File: src/rtl/tod_ctrl_if.sv
// Register/tick bus between the register-file decode and the time-of-day controller.
// Master drives tick, configuration and register strobes; slave returns read data and the alarm pulse.
interface tod_ctrl_if;
  logic       tick;
  logic       sel50;
  logic       alarm_sel;
  logic       we;
  logic       re;
  logic [1:0] addr;
  logic [7:0] wdata;
  logic [7:0] rdata;
  logic       alarm_irq;

  modport master (
    output tick, sel50, alarm_sel, we, re, addr, wdata,
    input  rdata, alarm_irq
  );

  modport slave (
    input  tick, sel50, alarm_sel, we, re, addr, wdata,
    output rdata, alarm_irq
  );
endinterface

File: src/rtl/tod_ctrl.sv
// BCD time-of-day counter: prescaled 50/60 Hz tick, one-edge ripple carry, CPU write arbitration, hours read latch.
// Alarm storage, comparator and alarm_irq exist only when TOD_ALARM_EN is defined; otherwise alarm_irq is 0.
module tod_ctrl (
  input  logic       clk,
  input  logic       rst_n,
  tod_ctrl_if.slave  bus
);

  // Digits are held as full read-back bytes with unused bits forced to 0 by the write masks.
  localparam logic [7:0] TEN_MASK = 8'h0F;
  localparam logic [7:0] SEC_MASK = 8'h7F;
  localparam logic [7:0] MIN_MASK = 8'h7F;
  localparam logic [7:0] HR_MASK  = 8'h9F;

  logic [7:0] ten_q, sec_q, min_q, hr_q;
  logic [7:0] ten_d, sec_d, min_d, hr_d;
  logic [7:0] lat_ten_q, lat_sec_q, lat_min_q, lat_hr_q;
  logic [2:0] presc_q, presc_d;
  logic       running_q, running_d;
  logic       latched_q, latched_d;
  logic       capture;

  logic [2:0] term;
  logic       tick_en;
  logic       inc;
  logic       wr_time;
  logic [3:0] wr;
  logic       c_sec, c_min, c_hr;

  function automatic logic [7:0] inc_ten(input logic [7:0] v);
    if (v[3:0] == 4'd9) inc_ten = 8'h00;
    else                inc_ten = {4'h0, v[3:0] + 4'd1};
  endfunction

  function automatic logic [7:0] inc_60(input logic [7:0] v);
    if (v[3:0] != 4'd9)       inc_60 = {1'b0, v[6:4], v[3:0] + 4'd1};
    else if (v[6:4] == 3'd5)  inc_60 = 8'h00;
    else                      inc_60 = {1'b0, v[6:4] + 3'd1, 4'h0};
  endfunction

  // 11 -> 12 flips AM/PM; 12 -> 01 keeps it.
  function automatic logic [7:0] inc_hr(input logic [7:0] v);
    logic pm;
    pm = v[7];
    if (v[4:0] == 5'h11)       inc_hr = {~pm, 2'b00, 5'h12};
    else if (v[4:0] == 5'h12)  inc_hr = {pm, 2'b00, 5'h01};
    else if (v[3:0] == 4'd9)   inc_hr = {pm, 2'b00, 5'h10};
    else                       inc_hr = {pm, 2'b00, v[4], v[3:0] + 4'd1};
  endfunction

  assign term    = bus.sel50 ? 3'd4 : 3'd5;
  assign tick_en = bus.tick && running_q;
  assign inc     = tick_en && (presc_q == term);
  assign wr_time = bus.we && !bus.alarm_sel;

  always_comb begin
    wr = 4'b0000;
    if (wr_time) wr[bus.addr] = 1'b1;
  end

  // A written digit takes wdata and swallows its incoming carry; its own carry-out is 0.
  always_comb begin
    ten_d = ten_q;
    c_sec = 1'b0;
    if (wr[0]) begin
      ten_d = bus.wdata & TEN_MASK;
    end else if (inc) begin
      ten_d = inc_ten(ten_q);
      c_sec = (ten_q[3:0] == 4'd9);
    end

    sec_d = sec_q;
    c_min = 1'b0;
    if (wr[1]) begin
      sec_d = bus.wdata & SEC_MASK;
    end else if (c_sec) begin
      sec_d = inc_60(sec_q);
      c_min = (sec_q[6:0] == 7'h59);
    end

    min_d = min_q;
    c_hr  = 1'b0;
    if (wr[2]) begin
      min_d = bus.wdata & MIN_MASK;
    end else if (c_min) begin
      min_d = inc_60(min_q);
      c_hr  = (min_q[6:0] == 7'h59);
    end

    hr_d = hr_q;
    if (wr[3])     hr_d = bus.wdata & HR_MASK;
    else if (c_hr) hr_d = inc_hr(hr_q);
  end

  // A counter left above a shortened terminal by a sel50 change wraps without advancing tenths.
  always_comb begin
    presc_d = presc_q;
    if (wr[3]) begin
      presc_d = 3'd0;
    end else if (tick_en) begin
      if (presc_q >= term) presc_d = 3'd0;
      else                 presc_d = presc_q + 3'd1;
    end
  end

  always_comb begin
    running_d = running_q;
    if (wr[3])      running_d = 1'b0;
    else if (wr[0]) running_d = 1'b1;
  end

  always_comb begin
    capture   = bus.re && (bus.addr == 2'd3) && !latched_q;
    latched_d = latched_q;
    if (capture)                              latched_d = 1'b1;
    else if (bus.re && (bus.addr == 2'd0))    latched_d = 1'b0;
  end

  always_ff @(posedge clk or negedge rst_n) begin
    if (!rst_n) begin
      ten_q     <= 8'h00;
      sec_q     <= 8'h00;
      min_q     <= 8'h00;
      hr_q      <= 8'h01;
      presc_q   <= 3'd0;
      running_q <= 1'b1;
      latched_q <= 1'b0;
      lat_ten_q <= 8'h00;
      lat_sec_q <= 8'h00;
      lat_min_q <= 8'h00;
      lat_hr_q  <= 8'h00;
    end else begin
      ten_q     <= ten_d;
      sec_q     <= sec_d;
      min_q     <= min_d;
      hr_q      <= hr_d;
      presc_q   <= presc_d;
      running_q <= running_d;
      latched_q <= latched_d;
      if (capture) begin
        lat_ten_q <= ten_q;
        lat_sec_q <= sec_q;
        lat_min_q <= min_q;
        lat_hr_q  <= hr_q;
      end
    end
  end

  always_comb begin
    bus.rdata = 8'h00;
    case (bus.addr)
      2'd0:    bus.rdata = latched_q ? lat_ten_q : ten_q;
      2'd1:    bus.rdata = latched_q ? lat_sec_q : sec_q;
      2'd2:    bus.rdata = latched_q ? lat_min_q : min_q;
      default: bus.rdata = latched_q ? lat_hr_q  : hr_q;
    endcase
  end

`ifdef TOD_ALARM_EN
  logic [7:0] al_ten_q, al_sec_q, al_min_q, al_hr_q;
  logic       match_q;
  logic       irq_q;
  logic       wr_alarm;
  logic       eq;

  assign wr_alarm = bus.we && bus.alarm_sel;
  assign eq       = (ten_q == al_ten_q) && (sec_q == al_sec_q) &&
                    (min_q == al_min_q) && (hr_q == al_hr_q);

  always_ff @(posedge clk or negedge rst_n) begin
    if (!rst_n) begin
      al_ten_q <= 8'h00;
      al_sec_q <= 8'h00;
      al_min_q <= 8'h00;
      al_hr_q  <= 8'h00;
      match_q  <= 1'b0;
      irq_q    <= 1'b0;
    end else begin
      if (wr_alarm) begin
        case (bus.addr)
          2'd0:    al_ten_q <= bus.wdata & TEN_MASK;
          2'd1:    al_sec_q <= bus.wdata & SEC_MASK;
          2'd2:    al_min_q <= bus.wdata & MIN_MASK;
          default: al_hr_q  <= bus.wdata & HR_MASK;
        endcase
      end
      match_q <= eq;
      irq_q   <= eq && !match_q;
    end
  end

  assign bus.alarm_irq = irq_q;
`else
  assign bus.alarm_irq = 1'b0;
`endif

endmodule

File: src/flat_wrapper.sv
// flat-port wrapper written by rule: the top's interface ports become plain ports
module tod_ctrl_flat 
  (clk, rst_n, bus_tick, bus_sel50, bus_alarm_sel, bus_we, bus_re, bus_addr, bus_wdata, bus_rdata, bus_alarm_irq);
  tod_ctrl_if bus_i ();
  input  logic clk;
  input  logic rst_n;
  input wire logic [$bits(bus_i.tick)-1:0] bus_tick;
  input wire logic [$bits(bus_i.sel50)-1:0] bus_sel50;
  input wire logic [$bits(bus_i.alarm_sel)-1:0] bus_alarm_sel;
  input wire logic [$bits(bus_i.we)-1:0] bus_we;
  input wire logic [$bits(bus_i.re)-1:0] bus_re;
  input wire logic [$bits(bus_i.addr)-1:0] bus_addr;
  input wire logic [$bits(bus_i.wdata)-1:0] bus_wdata;
  output wire logic [$bits(bus_i.rdata)-1:0] bus_rdata;
  output wire logic [$bits(bus_i.alarm_irq)-1:0] bus_alarm_irq;
  assign bus_i.tick = bus_tick;
  assign bus_i.sel50 = bus_sel50;
  assign bus_i.alarm_sel = bus_alarm_sel;
  assign bus_i.we = bus_we;
  assign bus_i.re = bus_re;
  assign bus_i.addr = bus_addr;
  assign bus_i.wdata = bus_wdata;
  assign bus_rdata = bus_i.rdata;
  assign bus_alarm_irq = bus_i.alarm_irq;
  tod_ctrl u_core (.clk(clk), .rst_n(rst_n), .bus(bus_i));
endmodule
File: config.mk
export PLATFORM = ihp-sg13g2
export DESIGN_NAME = tod_ctrl_flat
export DESIGN_NICKNAME = d
export VERILOG_FILES = /design/src/rtl/tod_ctrl_if.sv /design/src/rtl/tod_ctrl.sv /design/src/flat_wrapper.sv
export SDC_FILE = /design/constraint.sdc
export NUM_CORES = 1
export LEC_CHECK = 0
export ABC_CLOCK_PERIOD_IN_PS = 1400
export BUFFER_PORTS_ARGS = -buffer_cell sg13g2_buf_1
export CORE_MARGIN = 25
export CORE_UTILIZATION = 54
export DETAILED_ROUTE_END_ITERATION = 8
export PLACE_DENSITY = 0.78
export SETUP_SLACK_MARGIN = 0.5
export SYNTH_ARGS = -nofsm -noshare
export SYNTH_HDL_FRONTEND = slang
export SYNTH_SLANG_ARGS = --single-unit
File: constraint.sdc
create_clock -name clk -period 1.4 [get_ports clk]
set_input_delay 0.14 -clock clk [delete_from_list [all_inputs] [get_ports clk]]
set_output_delay 0.14 -clock clk [all_outputs]
set_load 0.005 [all_outputs]
==> impl_metrics.prom, run 1 <==
# TYPE chip_impl_metric gauge
chip_impl_metric{name="fp.dieW",unit="µm"} 151.4
chip_impl_metric{name="detail_route.drc_violations",unit=""} 0
chip_impl_metric{name="syn_to_final_growth",unit="%"} 25.88
chip_impl_metric{name="netlist_instances",unit=""} 310
chip_impl_metric{name="wire_per_inst",unit="µm"} 27.74
chip_impl_metric{name="fanout_violations",unit=""} 0
chip_impl_info{name="worstSetupStartpoint",value="u_core.presc_q[1]"} 1
chip_impl_metric{name="setup_total_negative_slack",unit="ns"} 0
chip_impl_metric{name="syn-mean-instance-area",unit="µm²"} 17.91
chip_impl_metric{name="grt_first_pass_wirelength",unit="µm"} 17510
chip_impl_metric{name="relSlewSlack",unit="%"} 90.37
chip_impl_metric{name="clk_latency",unit="ns"} 0.24
chip_impl_metric{name="die_y",unit="µm"} 151.4
chip_impl_metric{name="worstPathArrival",unit="ns"} 1.43
chip_impl_info{name="rsz0062_at_grt",value="yes"} 1
chip_impl_info{name="run_status",value="complete, no violations"} 1
chip_impl_metric{name="cap_viol_max_count",unit=""} 0
chip_impl_metric{name="placement_rows",unit=""} 26
chip_impl_info{name="clock_root_buffer",value="sg13g2_buf_4"} 1
chip_impl_info{name="cp-end-kind",value="flip-flop"} 1
chip_impl_metric{name="power_density",unit="mW/mm²"} 700.8
chip_impl_metric{name="synthesis.nets",unit=""} 327
chip_impl_metric{name="reg2reg_depth",unit=""} 7
chip_impl_info{name="critical_path.reg2reg.startpoint",value="u_core.presc_q[1]"} 1
chip_impl_metric{name="place_hpwl",unit="µm"} 8306
chip_impl_metric{name="portion_of_the_clock_cycle_consumed_by_the_worst_path_in_the_final_layout",unit="%"} 94.24
chip_impl_metric{name="io_pins",unit=""} 26
chip_impl_info{name="r2r-end",value="u_core.sec_q[3]"} 1
chip_impl_metric{name="final_design_instance_area_without_fill",unit="mm²"} 0.006989
chip_impl_info{name="yosys_top_cell_by_area",value="sg13g2_dfrbpq_1"} 1
chip_impl_info{name="hp-start",value="bus_wdata[6]"} 1
chip_impl_metric{name="worst_setup_hold_path_clk_slew",unit="ns"} 0.05
chip_impl_metric{name="fp.coreArea",unit="mm²"} 0.009907
chip_impl_metric{name="floorplan.initialDensity",unit="%"} 56.04
chip_impl_metric{name="cp_max_fo",unit=""} 5
chip_impl_metric{name="power",unit="W"} 0.004898
chip_impl_metric{name="setup-violations-final",unit=""} 0
chip_impl_metric{name="fin_skew",unit="ns"} 0.005775
chip_impl_metric{name="holdPathStages",unit=""} 3
chip_impl_metric{name="post_dp_cell_area",unit="mm²"} 0.006069
chip_impl_info{name="cts_tree",value="built"} 1
chip_impl_metric{name="synth_seq_cells",unit=""} 53
chip_impl_metric{name="finish.net_count",unit=""} 438
chip_impl_info{name="yosys-top-cells-area",value="sg13g2_dfrbpq_1 (47%), sg13g2_mux2_1 (12%), sg13g2_mux4_1 (6.2%)"} 1
chip_impl_metric{name="grt_usage",unit="%"} 6.624
chip_impl_metric{name="grt_pass1_vias",unit=""} 2618
chip_impl_info{name="critical_path_start_end_classification",value="reg2reg"} 1
chip_impl_info{name="mostFrequentLayoutCells",value="sg13g2_buf_1 (71), sg13g2_dfrbpq_1 (42), sg13g2_mux2_1 (38)"} 1
chip_impl_info{name="whs_endpoint",value="u_core.min_q[6]"} 1
chip_impl_metric{name="antenna-diode-count",unit=""} 0
chip_impl_metric{name="die_area",unit="mm²"} 0.02292
chip_impl_metric{name="yosys_warnings",unit=""} 1
chip_impl_metric{name="vias_post_dr",unit=""} 2722
chip_impl_metric{name="largest_net_degree_at_the_start_of_global_routing",unit=""} 9
chip_impl_metric{name="firstDrtPassIters",unit=""} 4
chip_impl_metric{name="yosysUniqueCellTypes",unit=""} 30
chip_impl_metric{name="synth.top_cell.area_share",unit="%"} 46.77
chip_impl_metric{name="grt_overflow",unit=""} 0
chip_impl_metric{name="ctsLongestPathBuffers",unit=""} 2
chip_impl_metric{name="setup_ws",unit="ns"} 0.08066
chip_impl_metric{name="place.port_buffers",unit=""} 24
chip_impl_metric{name="worstPathRequired",unit="ns"} 1.51
chip_impl_info{name="mostFrequentLayoutCell",value="sg13g2_buf_1"} 1
chip_impl_metric{name="hold_viol_final",unit=""} 0
chip_impl_metric{name="timing.final.crit_period",unit="ns"} 1.319
chip_impl_metric{name="avgViaCountPerCell",unit=""} 6.450
chip_impl_metric{name="routabilityCongestion",unit=""} 0.4849
chip_impl_metric{name="initial_antenna_violation_count",unit=""} 0
chip_impl_metric{name="number_of_drc_markers_after_the_initial_detailed_route_iteration",unit=""} 241
chip_impl_metric{name="timing.fmax",unit="MHz"} 758.0
chip_impl_metric{name="cts_inserted_buffers",unit=""} 9
chip_impl_info{name="start_kind",value="flip-flop"} 1
chip_impl_metric{name="vdd_drop_max",unit="mV"} 8.034
chip_impl_metric{name="clock_tree.htree_level_count",unit=""} 3
chip_impl_metric{name="cellLeakagePower",unit="nW"} 233.5
chip_impl_metric{name="tightestPinTransition",unit="ns"} 0.2415
chip_impl_metric{name="finalWirelength",unit="µm"} 11710
chip_impl_metric{name="numClockSinks",unit=""} 53
chip_impl_metric{name="syn-cell-area",unit="mm²"} 0.005552
chip_impl_metric{name="worst-r2r-setup-slack",unit="ns"} 0.08
chip_impl_info{name="hold_class",value="in2reg"} 1
chip_impl_metric{name="drtAntennaViolNets",unit=""} 0
chip_impl_metric{name="slew_viol_final",unit=""} 0
chip_impl_metric{name="post-place-ws",unit="ns"} 0.07218
chip_impl_metric{name="n_tap_cell",unit=""} 0
chip_impl_metric{name="synth_sequential_area_ratio",unit="%"} 46.77
chip_impl_metric{name="drive_gt1_share",unit="%"} 23.70
==> logic make-up (layout without fill, tap and decap cells) <==
| family | after synthesis | in the layout | synth area share, % |
|---|---|---|---|
| simple gates | 105 | 105 | 17.19 |
| compound gates | 57 | 57 | 9.866 |
| flops | 53 | 53 | 46.77 |
| mux | 47 | 47 | 18.60 |
| buf+inv | 35 | 147 | 4.314 |
| xor+xnor | 12 | 12 | 3.137 |
| other cells | 1 | 1 | 0.1307 |
==> where the power goes <==
| group | total [W] | internal (W) | switching, W |
|---|---|---|---|
| registers | 0.00294 | 0.00271 | 0.000236 |
| clock network | 0.000571 | 0.000244 | 0.000328 |
| logic | 0.00138 | 0.000776 | 0.000608 |
==> sequential cells by signal, indices dropped and copies added (netlist names) <==
name / count
u_core.lat_min_q: 7
u_core.lat_sec_q: 7
u_core.min_q: 7
u_core.sec_q: 7
u_core.hr_q: 6
u_core.lat_hr_q: 6
u_core.lat_ten_q: 4
u_core.ten_q: 4
u_core.presc_q: 3
u_core.latched_q: 1
u_core.running_q: 1
==> final cells by class <==
type,count,area [µm²]
clock buffer,9,130.6
clock inverter,3,16.33
fill,437,2918
inverter,19,108.9
multi-input combinational,221,2879
sequential,53,2616
tie,1,7.258
timing repair buffer,116,1230
==> per-stage QoR <==
step           instances  util, %  hold WS (ns)
5_1_grt              422    70.55       0.07383
4_1_cts              402    67.23       0.07138
3_3_place_gp         371    61.26        0.3073
6_report             422    70.55       0.08092
3_5_place_dp         371    61.26        0.3107
2_1_floorplan        310        -        0.2356
==> cells in the mapped netlist <==
cell type        instances
sg13g2_a21o_1            4
sg13g2_a21oi_1          23
sg13g2_a221oi_1          1
sg13g2_a22oi_1           6
sg13g2_and2_1            3
sg13g2_buf_1            13
sg13g2_buf_2             2
sg13g2_buf_8             1
sg13g2_dfrbpq_1         53
sg13g2_inv_1            19
sg13g2_mux2_1           38
sg13g2_mux4_1            9
sg13g2_nand2_1          25
sg13g2_nand2b_1         10
sg13g2_nand2b_2          1
sg13g2_nand3_1           6
sg13g2_nand3b_1          2
sg13g2_nand4_1           9
sg13g2_nor2_1           21
sg13g2_nor2b_1           6
sg13g2_nor2b_2           1
sg13g2_nor3_1           10
sg13g2_nor4_1            5
sg13g2_nor4_2            1
sg13g2_o21ai_1          23
sg13g2_or4_1             3
sg13g2_or4_2             2
sg13g2_tielo             1
sg13g2_xnor2_1          10
sg13g2_xor2_1            2
==> worst max path at each step <==
stage / slack (ns) / end / depth (start not counted)
6_report: 0.08 / u_core.sec_q[3] / 7
4_1_cts: 0.13 / u_core.sec_q[2] / 8
2_1_floorplan: -0.01 / u_core.hr_q[1] / 6
5_1_grt: -0.009 / u_core.sec_q[2] / 8
3_3_place_gp: 0.11 / u_core.sec_q[3] / 8
3_5_place_dp: 0.07 / u_core.sec_q[3] / 8
==> critical path: stages (launching register included) <==
cell and delay (ns):
sg13g2_dfrbpq_1 0.18, sg13g2_nand2b_2 0.13, sg13g2_or4_1 0.26, sg13g2_buf_2 0.10, sg13g2_or4_2 0.24, sg13g2_o21ai_1 0.11
sg13g2_a22oi_1 0.09, sg13g2_a21oi_1 0.08
==> timing repair <==
action / 4_1_cts / 5_1_grt
endpoints found under the setup margin: 52 / 58
pin swaps: 13 / 16
setup buffers: 19 / 20
gates resized for setup: 62 / 33
hold buffers: 0 / 0
==> metal layers <==
layer	track usage, %	up-vias	wire [µm]
Metal1	-	1380	-
Metal2	17.13	1238	6209
Metal3	10.08	104	4929
Metal4	0.09686	0	565
Metal5	0	-	0
Power figures use the tool's default switching activity.
==> run 2, diff against run 1 <==
--- a/config.mk
+++ b/config.mk
@@ -7,10 +7,11 @@
 export LEC_CHECK = 0
 export ABC_CLOCK_PERIOD_IN_PS = 1400
 export BUFFER_PORTS_ARGS = -buffer_cell sg13g2_buf_1
+export CAP_MARGIN = 20
 export CORE_MARGIN = 25
 export CORE_UTILIZATION = 54
 export DETAILED_ROUTE_END_ITERATION = 8
-export PLACE_DENSITY = 0.78
+export PLACE_DENSITY_LB_ADDON = 0.25
 export SETUP_SLACK_MARGIN = 0.5
 export SYNTH_ARGS = -nofsm -noshare
 export SYNTH_HDL_FRONTEND = slang
==> impl_metrics.prom, run 2 (synthesis gave the netlist of run 1 again) <==
# TYPE chip_impl_metric gauge
chip_impl_info{name="run_status",value="complete, no violations"} 1
chip_impl_metric{name="clock_tree.htree_level_count",unit=""} 3
chip_impl_metric{name="sequential_cell_area",unit="mm²"} 0.002616
chip_impl_metric{name="number_of_drc_markers_after_the_initial_detailed_route_iteration",unit=""} 165
chip_impl_metric{name="fp.dieW",unit="µm"} 151.4
chip_impl_metric{name="slew_viol_final",unit=""} 0
chip_impl_metric{name="power",unit="W"} 0.004870
chip_impl_metric{name="clk_latency",unit="ns"} 0.23
chip_impl_metric{name="finish.utilization",unit="%"} 71.48
chip_impl_metric{name="multi_input_area",unit="mm²"} 0.002841
chip_impl_info{name="clock_root_buffer",value="sg13g2_buf_4"} 1
chip_impl_metric{name="num-fill-cells",unit=""} 424
chip_impl_metric{name="hold_viol_final",unit=""} 0
chip_impl_metric{name="routabilityCongestion",unit=""} 0.4622
chip_impl_metric{name="timing.fmax",unit="MHz"} 729.7
chip_impl_metric{name="initial_antenna_violation_count",unit=""} 0
chip_impl_metric{name="power_density",unit="mW/mm²"} 687.7
chip_impl_metric{name="post-place-ws",unit="ns"} 0.01918
chip_impl_metric{name="cp_max_fo",unit=""} 5
chip_impl_info{name="cp-end-kind",value="flip-flop"} 1
chip_impl_info{name="critical_path_start_end_classification",value="reg2reg"} 1
chip_impl_metric{name="portion_of_the_clock_cycle_consumed_by_the_worst_path_in_the_final_layout",unit="%"} 97.88
chip_impl_metric{name="n_tap_cell",unit=""} 0
chip_impl_info{name="cts_tree",value="built"} 1
chip_impl_metric{name="cts_inserted_buffers",unit=""} 9
chip_impl_metric{name="largest_net_degree_at_the_start_of_global_routing",unit=""} 9
chip_impl_metric{name="worstPathArrival",unit="ns"} 1.49
chip_impl_metric{name="ctsLongestPathBuffers",unit=""} 2
chip_impl_metric{name="drtAntennaViolNets",unit=""} 0
chip_impl_info{name="rsz0062_at_grt",value="yes"} 1
chip_impl_info{name="hold_class",value="in2reg"} 1
chip_impl_metric{name="numClockSinks",unit=""} 53
chip_impl_metric{name="placement_rows",unit=""} 26
chip_impl_metric{name="finalWirelength",unit="µm"} 11610
chip_impl_metric{name="cts-hold-fix-buffers",unit=""} 0
chip_impl_metric{name="fp.coreArea",unit="mm²"} 0.009907
chip_impl_info{name="mostFrequentLayoutCell",value="sg13g2_buf_1"} 1
chip_impl_metric{name="io_pins",unit=""} 26
chip_impl_metric{name="worst_setup_hold_path_clk_slew",unit="ns"} 0.05
chip_impl_metric{name="die_y",unit="µm"} 151.4
chip_impl_metric{name="timing.final.crit_period",unit="ns"} 1.370
chip_impl_metric{name="setup-violations-final",unit=""} 0
chip_impl_metric{name="drive_gt1_share",unit="%"} 22.51
chip_impl_metric{name="finish.net_count",unit=""} 438
chip_impl_metric{name="hold_ws",unit="ns"} 0.09728
chip_impl_metric{name="antenna-diode-count",unit=""} 0
chip_impl_metric{name="grt_overflow",unit=""} 0
chip_impl_metric{name="vias_post_dr",unit=""} 2713
chip_impl_metric{name="fanout_violations",unit=""} 0
chip_impl_metric{name="place.port_buffers",unit=""} 24
chip_impl_metric{name="floorplan.initialDensity",unit="%"} 56.04
chip_impl_metric{name="fin_skew",unit="ns"} 0.003937
chip_impl_metric{name="grt_pass1_vias",unit=""} 2657
chip_impl_metric{name="grt_usage",unit="%"} 6.484
chip_impl_metric{name="vdd_drop_max",unit="mV"} 5.917
chip_impl_info{name="start_kind",value="flip-flop"} 1
chip_impl_metric{name="place_hpwl",unit="µm"} 7932
chip_impl_metric{name="wire_per_inst",unit="µm"} 27.51
chip_impl_metric{name="relSlewSlack",unit="%"} 90.15
chip_impl_metric{name="syn_to_final_growth",unit="%"} 27.55
chip_impl_metric{name="tightestPinTransition",unit="ns"} 0.2471
chip_impl_metric{name="grt_first_pass_wirelength",unit="µm"} 17190
chip_impl_metric{name="cap_viol_max_count",unit=""} 0
chip_impl_metric{name="firstDrtPassIters",unit=""} 4
chip_impl_metric{name="avgViaCountPerCell",unit=""} 6.429
chip_impl_info{name="mostFrequentLayoutCells",value="sg13g2_buf_1 (69), sg13g2_dfrbpq_1 (42), sg13g2_mux2_1 (38)"} 1
chip_impl_metric{name="die_area",unit="mm²"} 0.02292
chip_impl_metric{name="worstPathRequired",unit="ns"} 1.52
chip_impl_metric{name="cellLeakagePower",unit="nW"} 234.7
chip_impl_metric{name="detail_route.drc_violations",unit=""} 0
chip_impl_metric{name="setup_ws",unit="ns"} 0.02961
run 2: cell count changes in the layout (fill, tap and decap cells not counted), moves of 2 or more:
| cell | previous run | this run |
|---|---|---|
| sg13g2_buf_2 | 22 | 18 |
| sg13g2_buf_8 | 20 | 24 |
| sg13g2_buf_1 | 71 | 69 |
| sg13g2_buf_16 | 0 | 2 |
| sg13g2_nor2b_1 | 2 | 4 |
| sg13g2_nor2b_2 | 5 | 3 |
| sg13g2_nor3_1 | 2 | 4 |
| sg13g2_nor3_2 | 8 | 6 |
run 2: path summary, 6_finish.rpt:
path,end,slack [ns],startpoint,cells after the start
max,u_core.min_q[5],0.03,u_core.running_q,7
min,u_core.min_q[6],0.1,bus_wdata[6],3
max in group asynchronous,u_core.lat_ten_q[1],0.76,rst_n,3
max reg2reg,u_core.min_q[5],0.03,u_core.running_q,7
min in group asynchronous,u_core.min_q[3],0.25,rst_n,1
min reg2reg,u_core.lat_hr_q[7],0.32,u_core.lat_hr_q[7],1
run 2: timing repair:
item	CTS	global route
setup buffers	14	23
gates cloned	0	0
endpoints found under the setup margin	55	54
resized for setup	61	33
pin swaps	9	11
run 2: metrics by stage:
step	setup TNS [ns]	area (µm²)	instances
final	0	7082	422
after global placement	0	6138	373
after floorplan	-0.01009	5730	310
after detailed placement	0	6138	373
after global routing	-0.3969	7082	422
after CTS	0	6681	399
run 2: worst max-delay path: stages (launching register included):
cell and delay [ns]:
sg13g2_dfrbpq_1 0.18, sg13g2_nand2b_2 0.12, sg13g2_or4_1 0.27, sg13g2_or4_2 0.32
sg13g2_buf_8 0.11, sg13g2_nor4_2 0.08, sg13g2_a21o_1 0.10, sg13g2_mux2_1 0.08
run 2: layout make-up:
cell class / count / share of cell area, %
Clock buffer: 9 / 1.845
Timing Repair Buffer: 116 / 19.27
Sequential cell: 53 / 36.95
Inverter: 19 / 1.486
Tie cell: 1 / 0.1025
Clock inverter: 3 / 0.2306
Multi-Input combinational cell: 221 / 40.12
run 2: where the power goes:
part           switching, W  total [W]  internal, W
combinational      0.000575    0.00135     0.000776
sequential         0.000236    0.00294      0.00271
clock              0.000333   0.000577     0.000244
run 2: layer usage:
metal,GRT usage (%),share of wire (%),wire length (µm),vias up
Metal1,-,-,-,1382
Metal5,0,0,0,-
Metal3,10.53,44,5082,93
Metal2,16.00,51,5965,1238
Metal4,0,4.8,561,0
==> run 3, diff against run 2 <==
--- a/config.mk
+++ b/config.mk
@@ -8,7 +8,7 @@
 export ABC_CLOCK_PERIOD_IN_PS = 1400
 export BUFFER_PORTS_ARGS = -buffer_cell sg13g2_buf_1
 export CAP_MARGIN = 20
-export CORE_MARGIN = 25
+export CORE_MARGIN = 20
 export CORE_UTILIZATION = 54
 export DETAILED_ROUTE_END_ITERATION = 8
 export PLACE_DENSITY_LB_ADDON = 0.25
==> impl_metrics.prom, run 3 (synthesis gave the netlist of run 1 again) <==
# TYPE chip_impl_metric gauge
chip_impl_info{name="run_status",value="complete, no violations"} 1
chip_impl_metric{name="pwr-share-clk",unit="%"} 12.2
chip_impl_metric{name="vdd_drop_max",unit="mV"} 7.455
chip_impl_metric{name="clk_latency",unit="ns"} 0.24
chip_impl_info{name="clock_root_buffer",value="sg13g2_buf_4"} 1
chip_impl_metric{name="worst_setup_hold_path_clk_slew",unit="ns"} 0.05
chip_impl_metric{name="finish.net_count",unit=""} 423
chip_impl_metric{name="avgViaCountPerCell",unit=""} 6.383
chip_impl_metric{name="p_sw_share",unit="%"} 23.25
chip_impl_metric{name="n_tap_cell",unit=""} 0
chip_impl_metric{name="cp_max_fo",unit=""} 3
chip_impl_metric{name="holdPathStages",unit=""} 3
chip_impl_metric{name="die_y",unit="µm"} 141.4
chip_impl_metric{name="post-place-ws",unit="ns"} 0.07014
chip_impl_metric{name="largest_net_degree_at_the_start_of_global_routing",unit=""} 9
chip_impl_metric{name="cts_inserted_buffers",unit=""} 9
chip_impl_metric{name="portion_of_the_clock_cycle_consumed_by_the_worst_path_in_the_final_layout",unit="%"} 94.26
chip_impl_metric{name="share_comb_of_total_power",unit="%"} 25.8
chip_impl_metric{name="routabilityCongestion",unit=""} 0.4729
chip_impl_info{name="cts_tree",value="built"} 1
chip_impl_metric{name="timing.fmax",unit="MHz"} 757.8
chip_impl_metric{name="initial_antenna_violation_count",unit=""} 0
chip_impl_metric{name="worstPathRequired",unit="ns"} 1.51
chip_impl_metric{name="cap_viol_max_count",unit=""} 0
chip_impl_metric{name="ctsLongestPathBuffers",unit=""} 2
chip_impl_metric{name="drive_gt1_share",unit="%"} 20.64
chip_impl_metric{name="grt.metal2_usage",unit="%"} 18.54
chip_impl_metric{name="grt_overflow",unit=""} 0
chip_impl_metric{name="wire_per_inst",unit="µm"} 26.50
chip_impl_metric{name="tightestPinTransition",unit="ns"} 0.2591
chip_impl_metric{name="power.internal",unit="W"} 0.003639
chip_impl_metric{name="setup_ws",unit="ns"} 0.08036
chip_impl_metric{name="use_metal3",unit="%"} 11.97
chip_impl_metric{name="firstDrtPassIters",unit=""} 4
chip_impl_metric{name="antenna-diode-count",unit=""} 0
chip_impl_metric{name="hold_ws",unit="ns"} 0.08680
chip_impl_metric{name="detail_route.drc_violations",unit=""} 0
chip_impl_metric{name="relSlewSlack",unit="%"} 89.67
chip_impl_metric{name="timing.final.crit_period",unit="ns"} 1.320
chip_impl_metric{name="hold_viol_final",unit=""} 0
chip_impl_info{name="start_kind",value="flip-flop"} 1
chip_impl_metric{name="die_area",unit="mm²"} 0.01999
chip_impl_info{name="critical_path_start_end_classification",value="reg2reg"} 1
chip_impl_metric{name="syn_to_final_growth",unit="%"} 22.16
chip_impl_metric{name="place_hpwl",unit="µm"} 7799
chip_impl_metric{name="worstPathArrival",unit="ns"} 1.43
chip_impl_metric{name="power_density",unit="mW/mm²"} 699.1
chip_impl_metric{name="floorplan.initialDensity",unit="%"} 56.04
chip_impl_metric{name="grt_first_pass_wirelength",unit="µm"} 16590
chip_impl_info{name="cp-end-kind",value="flip-flop"} 1
chip_impl_metric{name="slew_viol_final",unit=""} 0
chip_impl_metric{name="number_of_drc_markers_after_the_initial_detailed_route_iteration",unit=""} 123
chip_impl_metric{name="reg2reg_depth",unit=""} 7
chip_impl_info{name="rsz0062_at_grt",value="yes"} 1
chip_impl_info{name="mostFrequentLayoutCell",value="sg13g2_buf_1"} 1
chip_impl_metric{name="grt_usage",unit="%"} 7.441
chip_impl_metric{name="grt_pass1_vias",unit=""} 2642
chip_impl_metric{name="grtUsagemetal4",unit="%"} 0.07121
chip_impl_metric{name="place.port_buffers",unit=""} 24
chip_impl_info{name="mostFrequentLayoutCells",value="sg13g2_buf_1 (63), sg13g2_dfrbpq_1 (42), sg13g2_mux2_1 (38)"} 1
chip_impl_metric{name="cellLeakagePower",unit="nW"} 243.7
chip_impl_metric{name="drtAntennaViolNets",unit=""} 0
chip_impl_metric{name="io_pins",unit=""} 26
chip_impl_metric{name="fin_skew",unit="ns"} 0.009161
chip_impl_metric{name="num-fill-cells",unit=""} 456
chip_impl_metric{name="vias_post_dr",unit=""} 2598
chip_impl_metric{name="setup-violations-final",unit=""} 0
chip_impl_metric{name="clock_tree.htree_level_count",unit=""} 3
chip_impl_metric{name="power",unit="W"} 0.004742
chip_impl_metric{name="placement_rows",unit=""} 26
chip_impl_metric{name="final_design_instance_area_without_fill",unit="mm²"} 0.006782
chip_impl_metric{name="numClockSinks",unit=""} 53
chip_impl_metric{name="share_seq_of_total_power",unit="%"} 62.0
chip_impl_info{name="hold_class",value="in2reg"} 1
chip_impl_metric{name="sw_pwr",unit="W"} 0.001102
chip_impl_info{name="grt.busiest_layer",value="Metal2"} 1
chip_impl_metric{name="fp.dieW",unit="µm"} 141.4
chip_impl_metric{name="post_dp_cell_area",unit="mm²"} 0.006060
chip_impl_metric{name="finalWirelength",unit="µm"} 10790
chip_impl_metric{name="fanout_violations",unit=""} 0
chip_impl_metric{name="fp.coreArea",unit="mm²"} 0.009907
## run 3: layout make-up
cell class	instances	area, µm²	area share [%]
Multi-Input combinational cell	221	2821	41.60
Sequential cell	53	2616	38.58
Timing Repair Buffer	101	1081	15.94
Clock buffer	9	130.6	1.926
Inverter	19	108.9	1.605
Clock inverter	3	16.33	0.2408
Tie cell	1	7.258	0.1070
## run 3: through the flow
| step | instances | setup TNS (ns) | utilization [%] |
|---|---|---|---|
| after floorplan | 310 | -0.01009 | - |
| after CTS | 398 | 0 | 66.63 |
| final | 407 | 0 | 68.46 |
| after global routing | 407 | 0 | 68.46 |
| after detailed placement | 369 | 0 | 61.17 |
| after global placement | 369 | 0 | 61.17 |
## run 3: per-layer routing
layer   vias up  wire, µm
Metal1     1349         -
Metal2     1182      5509
Metal3       67      4883
Metal4        0       392
Metal5        -         0
## run 3: path summary, 6_finish.rpt
check,startpoint,end,slack (ns)
hold / removal,bus_wdata[6],u_core.min_q[6],0.09
max in group asynchronous,rst_n,u_core.hr_q[3],0.76
setup / recovery,u_core.presc_q[0],u_core.hr_q[2],0.08
min in group asynchronous,rst_n,u_core.hr_q[7],0.25
hold reg to reg,u_core.lat_hr_q[4],u_core.lat_hr_q[4],0.32
setup reg to reg,u_core.presc_q[0],u_core.hr_q[2],0.08
## run 3: power by group through the flow
stage / clock network, W / registers, W / logic (W)
finish: 0.000581 / 0.00294 / 0.00122
global placement: 0 / 0.00293 / 0.00102
floorplan: 0 / 0.00291 / 0.000742
detailed placement: 0 / 0.00294 / 0.00104
global route: 0.000637 / 0.00298 / 0.00133
CTS: 0.000589 / 0.00293 / 0.00116
## run 3: worst max-delay path, stage by stage, from the launching register on
cell,delay (ns)
sg13g2_dfrbpq_1,0.19
sg13g2_xnor2_1,0.12
sg13g2_or4_1,0.23
sg13g2_or4_2,0.25
sg13g2_buf_8,0.10
sg13g2_nor3_2,0.10
sg13g2_xnor2_1,0.11
sg13g2_o21ai_1,0.08
## run 3: what timing repair did
item,in CTS,in global routing
resized for setup,56,22
hold buffers,0,0
pin swaps,9,11
setup buffers,17,9
setup endpoints to repair,39,56
